## src/rtl/aq_gemac_erx_reader.sv

```systemverilog
// rtl/aq_gemac_erx_reader.sv - drains ERX buffer frames into a byte stream with filtering
module aq_gemac_erx_reader #(
  parameter logic [15:0] MIN_LEN  = 16'd14,
  parameter logic [15:0] MAX_LEN  = 16'd1518,
  parameter bit          DROP_ERR = 1'b1
) (
  input  logic        CLK,
  input  logic        RST,
  output logic        ERX_BUFF_RE,
  input  logic [31:0] ERX_BUFF_DATA,
  input  logic        ERX_BUFF_EMPTY,
  input  logic        ERX_BUFF_VALID,
  input  logic [15:0] ERX_BUFF_LENGTH,
  input  logic [15:0] ERX_BUFF_STATUS,
  output logic [7:0]  OUT_DATA,
  output logic        OUT_VALID,
  input  logic        OUT_READY,
  output logic        OUT_SOF,
  output logic        OUT_EOF,
  output logic        OUT_ERR,
  output logic [15:0] OUT_STATUS,
  output logic [15:0] FRAME_CNT,
  output logic [15:0] DROP_CNT
);

  localparam logic [2:0] S_IDLE    = 3'd0;
  localparam logic [2:0] S_HEAD    = 3'd1;
  localparam logic [2:0] S_RD      = 3'd2;
  localparam logic [2:0] S_WT      = 3'd3;
  localparam logic [2:0] S_EMIT    = 3'd4;
  localparam logic [2:0] S_DROP_RD = 3'd5;
  localparam logic [2:0] S_DROP_WT = 3'd6;

  logic [2:0]  state;
  logic [14:0] word_cnt;   // words still to pop for the current frame
  logic [1:0]  len_lo;     // LENGTH[1:0], sizes the final word
  logic [31:0] shreg;
  logic [1:0]  idx;
  logic        first;      // next handshake is the frame's first byte

  logic [16:0] len_plus3;
  logic [14:0] words;
  logic        drop_frame;
  logic        last_word;
  logic [1:0]  last_idx;
  logic        byte_last;

  // Head-of-frame decode: word count and filter decision from the live header
  always_comb begin
    len_plus3  = {1'b0, ERX_BUFF_LENGTH} + 17'd3;
    words      = (ERX_BUFF_LENGTH == 16'd0) ? 15'd1 : len_plus3[16:2];
    drop_frame = (ERX_BUFF_LENGTH < MIN_LEN) || (ERX_BUFF_LENGTH > MAX_LEN) ||
                 (DROP_ERR && ERX_BUFF_STATUS[15]);
  end

  // Byte position within the word; the final word may be partial
  always_comb begin
    last_word = (word_cnt == 15'd0);
    last_idx  = (last_word && len_lo != 2'd0) ? len_lo - 2'd1 : 2'd3;
    byte_last = (idx == last_idx);
  end

  // Output stream decode; everything is a function of held state so it is stable under stall
  always_comb begin
    OUT_VALID   = (state == S_EMIT);
    ERX_BUFF_RE = (state == S_RD) || (state == S_DROP_RD);
    OUT_SOF     = OUT_VALID && first;
    OUT_EOF     = OUT_VALID && last_word && byte_last;
    OUT_ERR     = OUT_STATUS[15] && OUT_EOF;
    OUT_DATA    = 8'h00;
    if (OUT_VALID) begin
      case (idx)
        2'd0:    OUT_DATA = shreg[7:0];
        2'd1:    OUT_DATA = shreg[15:8];
        2'd2:    OUT_DATA = shreg[23:16];
        default: OUT_DATA = shreg[31:24];
      endcase
    end
  end

  // Frame sequencer: header latch, word pops, byte emission, drop draining, counters
  always_ff @(posedge CLK) begin
    if (RST) begin
      state      <= S_IDLE;
      word_cnt   <= 15'd0;
      len_lo     <= 2'd0;
      shreg      <= 32'd0;
      idx        <= 2'd0;
      first      <= 1'b0;
      OUT_STATUS <= 16'd0;
      FRAME_CNT  <= 16'd0;
      DROP_CNT   <= 16'd0;
    end else begin
      case (state)
        S_IDLE: begin
          if (!ERX_BUFF_EMPTY) state <= S_HEAD;
        end
        S_HEAD: begin
          len_lo     <= ERX_BUFF_LENGTH[1:0];
          OUT_STATUS <= ERX_BUFF_STATUS;
          word_cnt   <= words;
          first      <= 1'b1;
          state      <= drop_frame ? S_DROP_RD : S_RD;
        end
        S_RD: begin
          word_cnt <= word_cnt - 15'd1;
          state    <= S_WT;
        end
        S_WT: begin
          if (ERX_BUFF_VALID) begin
            shreg <= ERX_BUFF_DATA;
            idx   <= 2'd0;
            state <= S_EMIT;
          end
        end
        S_EMIT: begin
          if (OUT_READY) begin
            first <= 1'b0;
            if (byte_last) begin
              if (last_word) begin
                FRAME_CNT <= FRAME_CNT + 16'd1;
                state     <= S_IDLE;
              end else begin
                state <= S_RD;
              end
            end else begin
              idx <= idx + 2'd1;
            end
          end
        end
        S_DROP_RD: begin
          word_cnt <= word_cnt - 15'd1;
          state    <= S_DROP_WT;
        end
        S_DROP_WT: begin
          if (ERX_BUFF_VALID) begin
            if (word_cnt == 15'd0) begin
              DROP_CNT <= DROP_CNT + 16'd1;
              state    <= S_IDLE;
            end else begin
              state <= S_DROP_RD;
            end
          end
        end
        default: state <= S_IDLE;
      endcase
    end
  end

endmodule
```

## config.mk

```make
export PLATFORM = ihp-sg13g2
export DESIGN_NAME = aq_gemac_erx_reader
export DESIGN_NICKNAME = d
export VERILOG_FILES = /design/src/rtl/aq_gemac_erx_reader.sv
export SDC_FILE = /design/constraint.sdc
export NUM_CORES = 1
export LEC_CHECK = 0
export BUFFER_PORTS_ARGS = -buffer_cell sg13g2_buf_2
export CAP_MARGIN = 20
export CELL_PAD_IN_SITES_DETAIL_PLACEMENT = 1
export CELL_PAD_IN_SITES_GLOBAL_PLACEMENT = 1
export CORE_MARGIN = 20
export CORE_UTILIZATION = 40
export DETAILED_ROUTE_END_ITERATION = 12
export PLACE_DENSITY_LB_ADDON = 0.1
export SYNTH_ARGS = -nofsm -noshare
export SYNTH_HDL_FRONTEND = slang
export SYNTH_SLANG_ARGS = --single-unit
export TNS_END_PERCENT = 30
```

## constraint.sdc

```tcl
create_clock -name CLK -period 1.34 [get_ports CLK]
set_input_delay 0.201 -clock CLK [delete_from_list [all_inputs] [get_ports CLK]]
set_output_delay 0.201 -clock CLK [all_outputs]
set_load 0.01 [all_outputs]
```

==> Word level (Yosys, flattened, before mapping) <==
Index checks and enable logic that the tools add are counted.
{ "word_totals": {"regBits": 103} }
{ "op_classes": {"addsub": 6, "n_lt_le_gt_ge": 2, "n_eq_ne": 15, "muxes": 20, "reduce_logical": 23} }
{ "ops": {"columns": ["cell", "n"], "rows": [
  ["$add 16x1->16 const B", 2],
  ["$pmux 15 s2", 1],
  ["$pmux 8 s3", 1],
  ["$mux 3", 7],
  ["$pmux 3 s7", 1],
  ["$add 16x2->17 const B", 1],
  ["$gt 16x11->1 const B", 1],
  ["$logic_not 16->1", 1],
  ["$lt 16x4->1 const B", 1],
  ["$logic_not 15->1", 1],
  ["$mux 15", 1],
  ["$sub 15x1->15 const B", 1],
  ["$mux 2", 5],
  ["$eq 3x3->1 const B", 3],
  ["$mux 8", 1],
  ["$ne 2x2->1 const B", 4],
  ["$reduce_and 4->1", 2],
  ["$reduce_bool 2->1", 4],
  ["$eq 3x2->1 const B", 2],
  ["$logic_and 1x1->1", 5],
  ["$reduce_and 5->1", 1],
  ["$ne 2x1->1 const B", 2],
  ["$pmux 2 s2", 1],
  ["$reduce_and 2->1", 2],
  ["other kinds (13)", 15]
]} }

==> Depth between registers and ports, before layout <==
Gate-level depths: netlist of run 1.
{ "depth": {"word_depth": 7, "ltp_mapped": 9, "ltp_nobuf": 6} }

==> Worst setup path before layout of run 1 <==
OpenSTA, ideal clock, no wires.
{ "synth_timing": {"kind": "register -> register", "startpoint": "register word_cnt[0]", "endpoint": "register FRAME_CNT[15]", "arrival_time_ns": 1.332, "setup_slack_ns": -0.110, "stages_incl_launch_ff": 10, "path_buffers": 3, "period_less_slack_ns": 1.450, "path_cell_list": "dfrbpq_1 buf_8 nor4_2 and4_1 buf_8 nand4_1 buf_4 nor4_2 nand2_2 mux2_1"} }
{ "synth_via": {"elab_chain_cells": 5} }
{ "synth_lines": {"columns": ["element", "line_no", "source"], "rows": [
  ["start: declaration", "35", "logic [14:0] word_cnt;"],
  ["start signal: assignment", "101", "word_cnt <= words;"],
  ["start signal: assignment", "106", "word_cnt <= word_cnt - 15'd1;"],
  ["start signal: assignment", "132", "word_cnt <= word_cnt - 15'd1;"],
  ["$logic_not 15->1 *", "58", "last_word = (word_cnt == 15'd0);"],
  ["$logic_and 1x1->1", "59", "last_idx = (last_word && len_lo != 2'd0) ? len_lo - 2'd1 : 2'd3;"],
  ["$mux 2", "59", null],
  ["$eq 2x2->1", "60", "byte_last = (idx == last_idx);"],
  ["$reduce_and 4->1 (no source line) *", null, null],
  ["end signal: assignment", "121", "FRAME_CNT <= FRAME_CNT + 16'd1;"],
  ["end: declaration", "22", "output logic [15:0] FRAME_CNT,"]
]} }
Every way passes the cells marked *; elsewhere a longest branch is shown, timed or not.
A chain may end at the register's enable or synchronous reset.

==> Worst setup path in the final report of run 1 <==
{ "layout_timing": {"startpoint": "register word_cnt[10]", "endpoint": "output port OUT_ERR"} }
{ "layout_via": {"elab_chain_cells": 6, "elab_cells_between_ends": 7, "cone_classes": "1 x eq/ne; 1 x mux; 5 x reduce/logical"} }
{ "layout_lines": {"columns": ["element", "line_no", "source"], "rows": [
  ["$logic_not 15->1 *", "58", null],
  ["$logic_and 1x1->1", "59", null],
  ["$mux 2", "59", null],
  ["$eq 2x2->1", "60", null],
  ["$logic_and 1x1->1 *", "68", "OUT_EOF = OUT_VALID && last_word && byte_last;"],
  ["$logic_and 1x1->1 *", "69", "OUT_ERR = OUT_STATUS[15] && OUT_EOF;"],
  ["end: declaration", "20", "output logic OUT_ERR,"]
]} }
Marks and branches as above.

==> impl_metrics.toml, run 1 <==
[yosys]
post-synth-top-count-cell = "sg13g2_nand2_1"
synth_compound_gate_area_share_pct = 11.4
synth_commonest_cells = "129 x sg13g2_nand2_1, 103 x sg13g2_dfrbpq_1, 69 x sg13g2_a21oi_1"
mappedNetlistArea_um2 = 10600
synth_top_cell_by_area = "sg13g2_dfrbpq_1"
synth_simple_gate_area_share_pct = 25.8
synth-seq-cells = 103
post_synth_mux_area_share_pct = 3.39
synth_flop_cell = "sg13g2_dfrbpq_1"
ys_warn_count = 1
yosysTopAreaCellShare_pct = 47.7
post_synth.cell_area_avg_um2 = 15.5
synth_comb_area_leader = "simple AND/OR/NAND/NOR gates"
seq_area_frac_synth_pct = 47.7
synth-xor-area-share_pct = 6.17
post_synth_num_cell_types = 34
synthTopCellsByArea = "sg13g2_dfrbpq_1 48%, sg13g2_nand2_1 8.8%, sg13g2_a21oi_1 5.9%"
synth_cells = 682

[floorplan]
initial_core_util_pct = 41.1
chipWidth_um = 203
taps = 0
floorplan.io_pins = 130
die_height_um = 203
floorplan.die_area_um2 = 41100
num_rows = 42
design.core.area_um2 = 25800

[clock_tree]
clockRootBuffer = "sg13g2_buf_8"
cts_htree_levels = 4
clk_transition_reported_paths_ns = 0.03
numCtsBuffers = 17
insertion_delay_ns = 0.30
cts_tree = "built"
ctsHoldBuffers = 0
cts_buffer_depth = 2
cts_sinks = 103

[worst_setup_path]
setup.reg_to_reg.worst_slack_ns = -0.17
critical-path-top-delay-family = "simple AND/OR/NAND/NOR gates"
crit_cells = 5
critPathLaunchType = "register"
worstSetupEndpoint = "OUT_ERR"
cpMaxStageDelayCell = "sg13g2_and4_2"
cp-end-kind = "primary output"
ff2ff_path_depth = 8
crit_chain = "nor4_2, and4_2, and3_2, and2_1, buf_2"
worst_path_largest_cell_delay_ns = 0.26
worstPathBufferInverterCount = 1
critPathMaxFanout = 3
critical_path.reg2reg.endpoint = "FRAME_CNT[15]$_SDFFE_PP0P_"
rr_startpoint = "word_cnt[10]$_SDFFE_PP0P_"
critical_path.startpoint = "word_cnt[10]$_SDFFE_PP0P_"
cp.required_ns = 1.14
timing.setup.critical_path_class = "register to primary output"
timing.critical_path.arrival_ns = 1.31

[sta]
rsz_0062_raised_after_global_routing = "yes"
maxSlewViolCount = 0
tightest_slew_ns = 0.268
layout_setup_ws_ns = -0.176
timing.clock.skew_ns = 0.00664
drv_fanout = 1
slew-limit-headroom_pct = 89.3
fmax_mhz = 660
hold_violations = 0
finalSetupViolCount = 37
timing.final.crit_share_pct = 113
period_minus_slack_ns = 1.52

[route]
detailedRoute.firstPassIterationCount = 4
detail_route.vias_per_cell = 5.50
wl_metal4_um = 853
metal3_length_um = 10700
post_drt_wl_per_cell_um = 25.5
detail_route.iter0.violations = 289
finalWirelength_um = 26300
vias = 5670
route.antenna.remaining_nets = 0
post-route-drc-count = 0
route.layer.metal2.wl_um = 14700

[power_and_ir_drop]
cellPowerDensity_nw_per_um2 = 765
comb_power_share_pct = 30.6
power_leakage_nw = 678
power.net_switching_mw = 2.92
sw_frac_of_total_pct = 26.6
power_frac_clock_pct = 24.9
max-vdd-ir-drop_uv = 18000
fin_total_pwr_mw = 11.0
int_power_mw = 8.07
power.sequential.fraction_pct = 44.4

[finish]
final_net_count = 1093
drive_gt1_share_pct = 21.8
layout.cells.non_filler = 1031
diodes = 0
flow.area_growth_from_synthesis_pct = 35.6

[placement]
numPortBuffers = 129
gp_routability_congestion = 0.564
hpwlAfterDp_um = 20700
placed_cells_incl_taps = 984

[global_route]
grt_usage_pct = 8.49
number_of_antenna_violations_at_the_first_check_in_global_routing = 0
grt_max_degree = 17
grt_overflow_total = 0
via_count_of_the_first_global_routing_pass = 6137
grt_pass1_wl_um = 41100

[status]
violated_checks = "fanout limit, setup timing"
outcome = "finished, violations left"

[run]
timing.max_cap.violations = 0

[hold_path]
holdCritPathClass = "input pin to register"
worst reg2reg max path: stages, from the launching register on:
cell	delay, ns
sg13g2_dfrbpq_2	0.19
sg13g2_nor4_2	0.19
sg13g2_and4_2	0.26
sg13g2_buf_8	0.09
sg13g2_nand4_1	0.12
sg13g2_buf_4	0.12
sg13g2_nor4_2	0.20
sg13g2_nand2_2	0.09
sg13g2_mux2_1	0.14
cell families (layout without fill, tap and decap cells):
kind of cell              after synthesis  count (layout)
other                                   1             103
AOI/OAI and AO/OA                     122             122
DFF                                   103             103
buffers and inverters                  82             329
xor gates and xnor gates               45              45
and+or+nand+nor                       318             318
muxes                                  11              11
timing repair:
action                                  CTS  global route
setup buffers                            14             8
cloned                                    0             0
endpoints found under the setup margin   46            68
pin swaps                                21            15
resized for setup                        40            33
power by group through the flow:
stage | Sequential [mW] | Clock, mW | Combinational (mW)
floorplan | 4.91 | 0 | 1.71
global placement | 4.89 | 0 | 2.65
detailed placement | 4.91 | 0 | 2.77
CTS | 4.88 | 2.80 | 3.02
global route | 4.92 | 2.93 | 3.67
finish | 4.88 | 2.74 | 3.37
per-stage QoR:
step / util (%) / worst slack, ns / setup TNS [ns] / hold slack, ns / cell area (um^2)
6_report: 55.7 / -0.176 / -2.88 / 0.0671 / 14400
2_1_floorplan: - / -0.0343 / -0.113 / 0.277 / 11300
3_3_place_gp: 50.6 / -0.0934 / -0.890 / 0.286 / 13000
4_1_cts: 54.8 / -0.186 / -1.88 / 0.0436 / 14100
5_1_grt: 55.7 / -0.275 / -6.45 / 0.0450 / 14400
3_5_place_dp: 50.6 / -0.143 / -1.99 / 0.288 / 13000
routing by layer:
metal   GRT usage (%)  part of all wire (%)  vias up
Metal5              0                     0        -
Metal4          0.150                   3.2        0
Metal3           12.6                    41      130
Metal2           22.3                    56     2538
Metal1              -                     -     3002
layout by cell type (no fill, tap or decap), types with 30 or more instances in the layout:
cell type        instances
sg13g2_a21oi_1          67
sg13g2_o21ai_1          30
sg13g2_buf_1           108
sg13g2_nor2_1           54
sg13g2_dfrbpq_1         99
sg13g2_inv_1            39
sg13g2_tiehi           103
sg13g2_nand2_1         126
sg13g2_buf_2           148
sg13g2_xnor2_1          32
how the worst min path moves through the flow:
stage               cells past startpoint                       start                    endpoint
floorplan                               2      shreg[10]$_SDFFE_PP0P_      shreg[10]$_SDFFE_PP0P_
global placement                        2  OUT_STATUS[6]$_SDFFE_PP0P_  OUT_STATUS[6]$_SDFFE_PP0P_
detailed placement                      2      shreg[17]$_SDFFE_PP0P_      shreg[17]$_SDFFE_PP0P_
CTS                                     3          ERX_BUFF_STATUS[9]  OUT_STATUS[9]$_SDFFE_PP0P_
global route                            3            ERX_BUFF_DATA[7]       shreg[7]$_SDFFE_PP0P_
finish                                  3          ERX_BUFF_STATUS[9]  OUT_STATUS[9]$_SDFFE_PP0P_
final cells by class:
class / instances / area, um^2
Timing Repair Buffer: 273 / 2480
Multi-Input combinational cell: 496 / 5110
Tie cell: 103 / 748
Fill cell: 1824 / 11400
Clock buffer: 17 / 749
Sequential cell: 103 / 5050
Clock inverter: 9 / 49.0
Inverter: 30 / 163
registers in the layout, indices dropped and copies added, names as in the netlist:
name,count
OUT_STATUS,16
idx,2
FRAME_CNT,16
shreg,32
len_lo,2
word_cnt,15
state,3
DROP_CNT,16
first,1
Note: power is estimated with default switching activity, not from simulation.
==> inputs of run 2 (changes only) <==
--- a/config.mk
+++ b/config.mk
@@ -9,6 +9,7 @@
 export CAP_MARGIN = 20
 export CELL_PAD_IN_SITES_DETAIL_PLACEMENT = 1
 export CELL_PAD_IN_SITES_GLOBAL_PLACEMENT = 1
+export CORE_ASPECT_RATIO = 1.4
 export CORE_MARGIN = 20
 export CORE_UTILIZATION = 40
 export DETAILED_ROUTE_END_ITERATION = 12
==> run 2 against run 1 <==
  * The flow still finishes with violations (fanout limit, setup timing)
  * Combinational power is essentially flat
  * Critical path type is now register to register
  * Non-clock buffer count fell by 3
  * Largest cell class unchanged
  * Die area rose by 0.45%
  * Sequential power is essentially flat
  * Flip-flop and latch count did not move
  * Design area is 0.85% higher
  * Hold slack worse by 0.0054 ns
==> impl_metrics.toml, run 2 (synthesis gave the netlist of run 1 again) <==
[status]
violated_checks = "fanout limit, setup timing"
outcome = "finished, violations left"

[floorplan]
chipWidth_um = 178
floorplan.die_area_um2 = 41300
num_rows = 50
floorplan.io_pins = 130
die_height_um = 233
initial_core_util_pct = 40.8
taps = 0
design.core.area_um2 = 25900

[route]
post_drt_wl_per_cell_um = 25.7
top_layer_in_use = "Metal4"
post-route-drc-count = 0
route.layer.metal2.wl_um = 15800
detail_route.iter0.violations = 259
finalWirelength_um = 26400
detailedRoute.firstPassIterationCount = 4
route.antenna.remaining_nets = 0
detail_route.vias_per_cell = 5.51
metal3_length_um = 9940
vias = 5661
wl_metal4_um = 659

[sta]
drv_fanout = 1
maxSlewViolCount = 0
tightest_slew_ns = 0.257
slew-limit-headroom_pct = 89.8
timing.final.crit_share_pct = 119
rsz_0062_raised_after_global_routing = "yes"
fmax_mhz = 628
fin_hold_ws_ns = 0.0617
period_minus_slack_ns = 1.59
layout_setup_ws_ns = -0.252
finalSetupViolCount = 42
timing.clock.skew_ns = 0.0136
hold_violations = 0
timing.setup.tns_ns = -5.38

[global_route]
grt_pass1_wl_um = 41100
via_count_of_the_first_global_routing_pass = 5895
grt_usage_pct = 8.70
number_of_antenna_violations_at_the_first_check_in_global_routing = 0
grt_overflow_total = 0
grt_max_degree = 17

[finish]
final_net_count = 1090
registers.top_by_ff_count = "shreg"
drive_gt1_share_pct = 22.1
largest_register_ff_count = 32
leading_cell_type_in_the_layout_fill_and_taps_excluded = "sg13g2_buf_2"
diodes = 0
top_library_cells_by_usage_in_the_layout_fill_and_taps_aside = "147 x sg13g2_buf_2, 127 x sg13g2_nand2_1, 103 x sg13g2_tiehi"
flow.area_growth_from_synthesis_pct = 36.8

[clock_tree]
cts_htree_levels = 4
clk_transition_reported_paths_ns = 0.03
numCtsBuffers = 17
cts_buffer_depth = 2
cts_tree = "built"
insertion_delay_ns = 0.31
clockRootBuffer = "sg13g2_buf_8"
cts_sinks = 103

[worst_setup_path]
timing.setup.critical_path_class = "register to register"
cp.required_ns = 1.52
cp-end-kind = "register"
critPathMaxFanout = 5
timing.critical_path.arrival_ns = 1.77
setup.reg_to_reg.worst_slack_ns = -0.25
critPathLaunchType = "register"

[placement]
hpwlAfterDp_um = 21100
gp_routability_congestion = 0.520
numPortBuffers = 129

[power_and_ir_drop]
cellPowerDensity_nw_per_um2 = 760
max-vdd-ir-drop_uv = 16500
power_leakage_nw = 689

[hold_path]
holdCritPathClass = "input pin to register"

[run]
timing.max_cap.violations = 0
==> run 2: changes by cell type in the layout (fill, tap and decap cells not counted), sizes merged <==
cell and delta:
buf -3
==> run 2: layer usage <==
metal	track usage, %	vias up
Metal1	-	2997
Metal3	11.6	109
Metal4	0.119	0
Metal5	0	-
Metal2	24.5	2555
==> run 2: power breakdown <==
group | internal, mW | switching (mW)
clock | 1.81 | 0.937
combinational | 1.59 | 1.79
sequential | 4.72 | 0.163
==> run 2: cell type report <==
cell class              count  area (um^2)
flip-flops and latches    103         5050
tie cells                 103          748
inverters                  30          165
fillers                  1828        11500
multi-input cells         496         5070
clock inverters             9         49.0
clock buffers              17          749
repair buffers            270         2650
==> run 2: through the flow <==
step,utilization [%],power [mW],worst slack (ns),instances,area (um^2)
3_3_place_gp,50.9,7.77,-0.0626,985,13200
2_1_floorplan,-,6.62,-0.0343,784,11300
6_report,55.8,11.0,-0.252,1028,14500
5_1_grt,55.8,11.6,-0.410,1028,14500
4_1_cts,55.0,10.9,-0.180,1020,14300
3_5_place_dp,50.9,7.93,-0.144,985,13200
==> run 2: critical path, stage by stage (launching register included) <==
cell	delay, ns
sg13g2_dfrbpq_2	0.19
sg13g2_nor4_2	0.13
sg13g2_buf_2	0.11
sg13g2_and4_2	0.20
sg13g2_buf_1	0.09
sg13g2_nand4_1	0.14
sg13g2_buf_4	0.14
sg13g2_nor4_2	0.22
sg13g2_nand2_2	0.10
sg13g2_mux2_1	0.14
==> run 2: worst paths after layout <==
| kind | from | to | cells after the start |
|---|---|---|---|
| worst max register to register | word_cnt[14]$_SDFFE_PP0P_ | FRAME_CNT[15]$_SDFFE_PP0P_ | 9 |
| worst min-delay path | ERX_BUFF_STATUS[11] | OUT_STATUS[11]$_SDFFE_PP0P_ | 3 |
| worst min register to register | shreg[3]$_SDFFE_PP0P_ | shreg[3]$_SDFFE_PP0P_ | 2 |
| worst max-delay path | word_cnt[14]$_SDFFE_PP0P_ | FRAME_CNT[15]$_SDFFE_PP0P_ | 9 |
==> run 2: what timing repair did <==
action,CTS,global route
resized for setup,38,23
hold buffers,0,0
setup buffers,9,9
setup endpoints to repair,48,55
cloned,0,0
pin swaps,10,14
==> inputs of run 3 (changes only) <==
--- a/config.mk
+++ b/config.mk
@@ -9,11 +9,12 @@
 export CAP_MARGIN = 20
 export CELL_PAD_IN_SITES_DETAIL_PLACEMENT = 1
 export CELL_PAD_IN_SITES_GLOBAL_PLACEMENT = 1
-export CORE_ASPECT_RATIO = 1.4
+export CORE_ASPECT_RATIO = 0.5
 export CORE_MARGIN = 20
 export CORE_UTILIZATION = 40
 export DETAILED_ROUTE_END_ITERATION = 12
 export PLACE_DENSITY_LB_ADDON = 0.1
+export SETUP_SLACK_MARGIN = 0.3
 export SYNTH_ARGS = -nofsm -noshare
 export SYNTH_HDL_FRONTEND = slang
 export SYNTH_SLANG_ARGS = --single-unit
==> run 3 against run 2 <==
  * The flow still finishes with violations (fanout limit, setup timing)
  * Clock skew is 0.0046 ns lower
  * Flip-flop and latch count is the same
  * Design area up 2.5%
  * Critical path depth is 3 lower
  * Die area up 1.5%
  * Wire length down 4.0%
  * Register-to-register slack gained 0.09 ns
  * Largest cell class unchanged
  * Highest routed layer is now Metal5
==> impl_metrics.toml, run 3 (synthesis gave the netlist of run 1 again) <==
[global_route]
grt_overflow_total = 0
via_count_of_the_first_global_routing_pass = 6061
number_of_antenna_violations_at_the_first_check_in_global_routing = 0
grt_pass1_wl_um = 39200
grt_max_degree = 17
grt_usage_pct = 7.94

[worst_setup_path]
worstPathBufferInverterCount = 2
cpMaxStageDelayCell = "sg13g2_and4_2"
crit_chain = "nor4_2, and4_2, buf_8, and3_1, and2_1, buf_2"
worst_path_largest_cell_delay_ns = 0.24
critical_path.startpoint = "word_cnt[3]$_SDFFE_PP0P_"
critical-path-top-delay-family = "simple AND/OR/NAND/NOR gates"
cp-end-kind = "primary output"
critPathMaxFanout = 2
critPathLaunchType = "register"
timing.setup.critical_path_class = "register to primary output"
cp.required_ns = 1.14
rr_startpoint = "word_cnt[3]$_SDFFE_PP0P_"
timing.critical_path.arrival_ns = 1.31

[floorplan]
floorplan.die_area_um2 = 41900
num_rows = 29
taps = 0
initial_core_util_pct = 42.0
chipWidth_um = 270
die_height_um = 155
floorplan.io_pins = 130
design.core.area_um2 = 25200

[route]
route.antenna.remaining_nets = 0
vias = 5516
post_drt_wl_per_cell_um = 24.3
post-route-drc-count = 0
detailedRoute.firstPassIterationCount = 4
wl_metal4_um = 235
detail_route.vias_per_cell = 5.27
route.layer.metal2.wl_um = 14700
metal3_length_um = 10400
finalWirelength_um = 25400
detail_route.iter0.violations = 274

[sta]
fmax_mhz = 662
rsz_0062_raised_after_global_routing = "yes"
tightest_slew_ns = 0.261
period_minus_slack_ns = 1.51
timing.final.crit_share_pct = 113
drv_fanout = 1
layout_setup_ws_ns = -0.172
maxSlewViolCount = 0
slew-limit-headroom_pct = 89.6
finalSetupViolCount = 41
fin_hold_ws_ns = 0.0706
hold_violations = 0
timing.clock.skew_ns = 0.00905

[placement]
gp_routability_congestion = 0.518
hpwlAfterDp_um = 19900
place_area_um2 = 13200
placed_cells_incl_taps = 985
numPortBuffers = 129

[finish]
diodes = 0
leading_cell_type_in_the_layout_fill_and_taps_excluded = "sg13g2_buf_2"
registers.top_by_ff_count = "shreg"
fin_area_um2 = 14800
final.fill_count = 1736
drive_gt1_share_pct = 25.0
flow.area_growth_from_synthesis_pct = 40.1
top_library_cells_by_usage_in_the_layout_fill_and_taps_aside = "153 x sg13g2_buf_2, 118 x sg13g2_nand2_1, 103 x sg13g2_tiehi"
largest_register_ff_count = 32
layout.cells.non_filler = 1046
final_net_count = 1108

[clock_tree]
ctsHoldBuffers = 0
clk_transition_reported_paths_ns = 0.03
cts_buffer_depth = 2
insertion_delay_ns = 0.30
cts_htree_levels = 4
cts_sinks = 103
numCtsBuffers = 17
cts_tree = "built"
clockRootBuffer = "sg13g2_buf_8"

[power_and_ir_drop]
cellPowerDensity_nw_per_um2 = 781
power_leakage_nw = 631
max-vdd-ir-drop_uv = 14100

[hold_path]
holdCritPathClass = "input pin to register"
timing.hold.worst.start = "ERX_BUFF_STATUS[10]"

[run]
timing.max_cap.violations = 0

[status]
outcome = "finished, violations left"
violated_checks = "fanout limit, setup timing"
[run 3: per-stage QoR]
| step | worst slack (ns) | util [%] | TNS (ns) | power [mW] |
|---|---|---|---|---|
| finish | -0.172 | 58.9 | -4.19 | 11.6 |
| detailed placement | -0.138 | 52.3 | -2.01 | 7.85 |
| CTS | -0.196 | 57.9 | -3.26 | 11.3 |
| global route | -0.261 | 58.9 | -8.46 | 12.1 |
| global placement | -0.0649 | 52.3 | -0.519 | 7.76 |
| floorplan | -0.0341 | - | -0.112 | 6.66 |
[run 3: cell type report]
type                       count  area (um^2)  share of cell area, %
multi-input combinational    496         5180                   34.9
sequential                   103         5050                   34.1
timing repair buffer         288         2890                   19.5
clock buffer                  17          749                   5.05
tie                          103          748                   5.04
inverter                      30          165                   1.11
clock inverter                 9         49.0                  0.330
[run 3: metal layers]
metal | vias up | part of all wire, % | global-route usage [%]
Metal1 | 3031 | - | -
Metal2 | 2431 | 58 | 20.3
Metal3 | 52 | 41 | 12.4
Metal4 | 2 | 0.93 | 0.0316
Metal5 | - | 0.012 | 0
[run 3: timing repair]
item | in CTS | in global routing
setup buffers | 23 | 12
gates resized for setup | 78 | 28
endpoints found under the setup margin | 115 | 113
pin swaps | 34 | 31
[run 3: path summary, 6_finish.rpt]
check	endpoint	slack, ns	depth (start not counted)
max reg2reg	DROP_CNT[9]$_SDFFE_PP0P_	-0.16	11
min	OUT_STATUS[10]$_SDFFE_PP0P_	0.07	3
max	OUT_ERR	-0.17	6
min reg2reg	shreg[18]$_SDFFE_PP0P_	0.30	2
[run 3: tightest hold or removal path, cell delays in order]
cell and delay (ns):
sg13g2_buf_2 0.06, sg13g2_nand2_1 0.03, sg13g2_a21oi_1 0.05
[run 3: where the power goes]
group / switching (mW) / total (mW) / internal, mW
Clock: 0.932 / 2.74 / 1.81
Combinational: 1.93 / 3.95 / 2.03
Sequential: 0.162 / 4.89 / 4.73
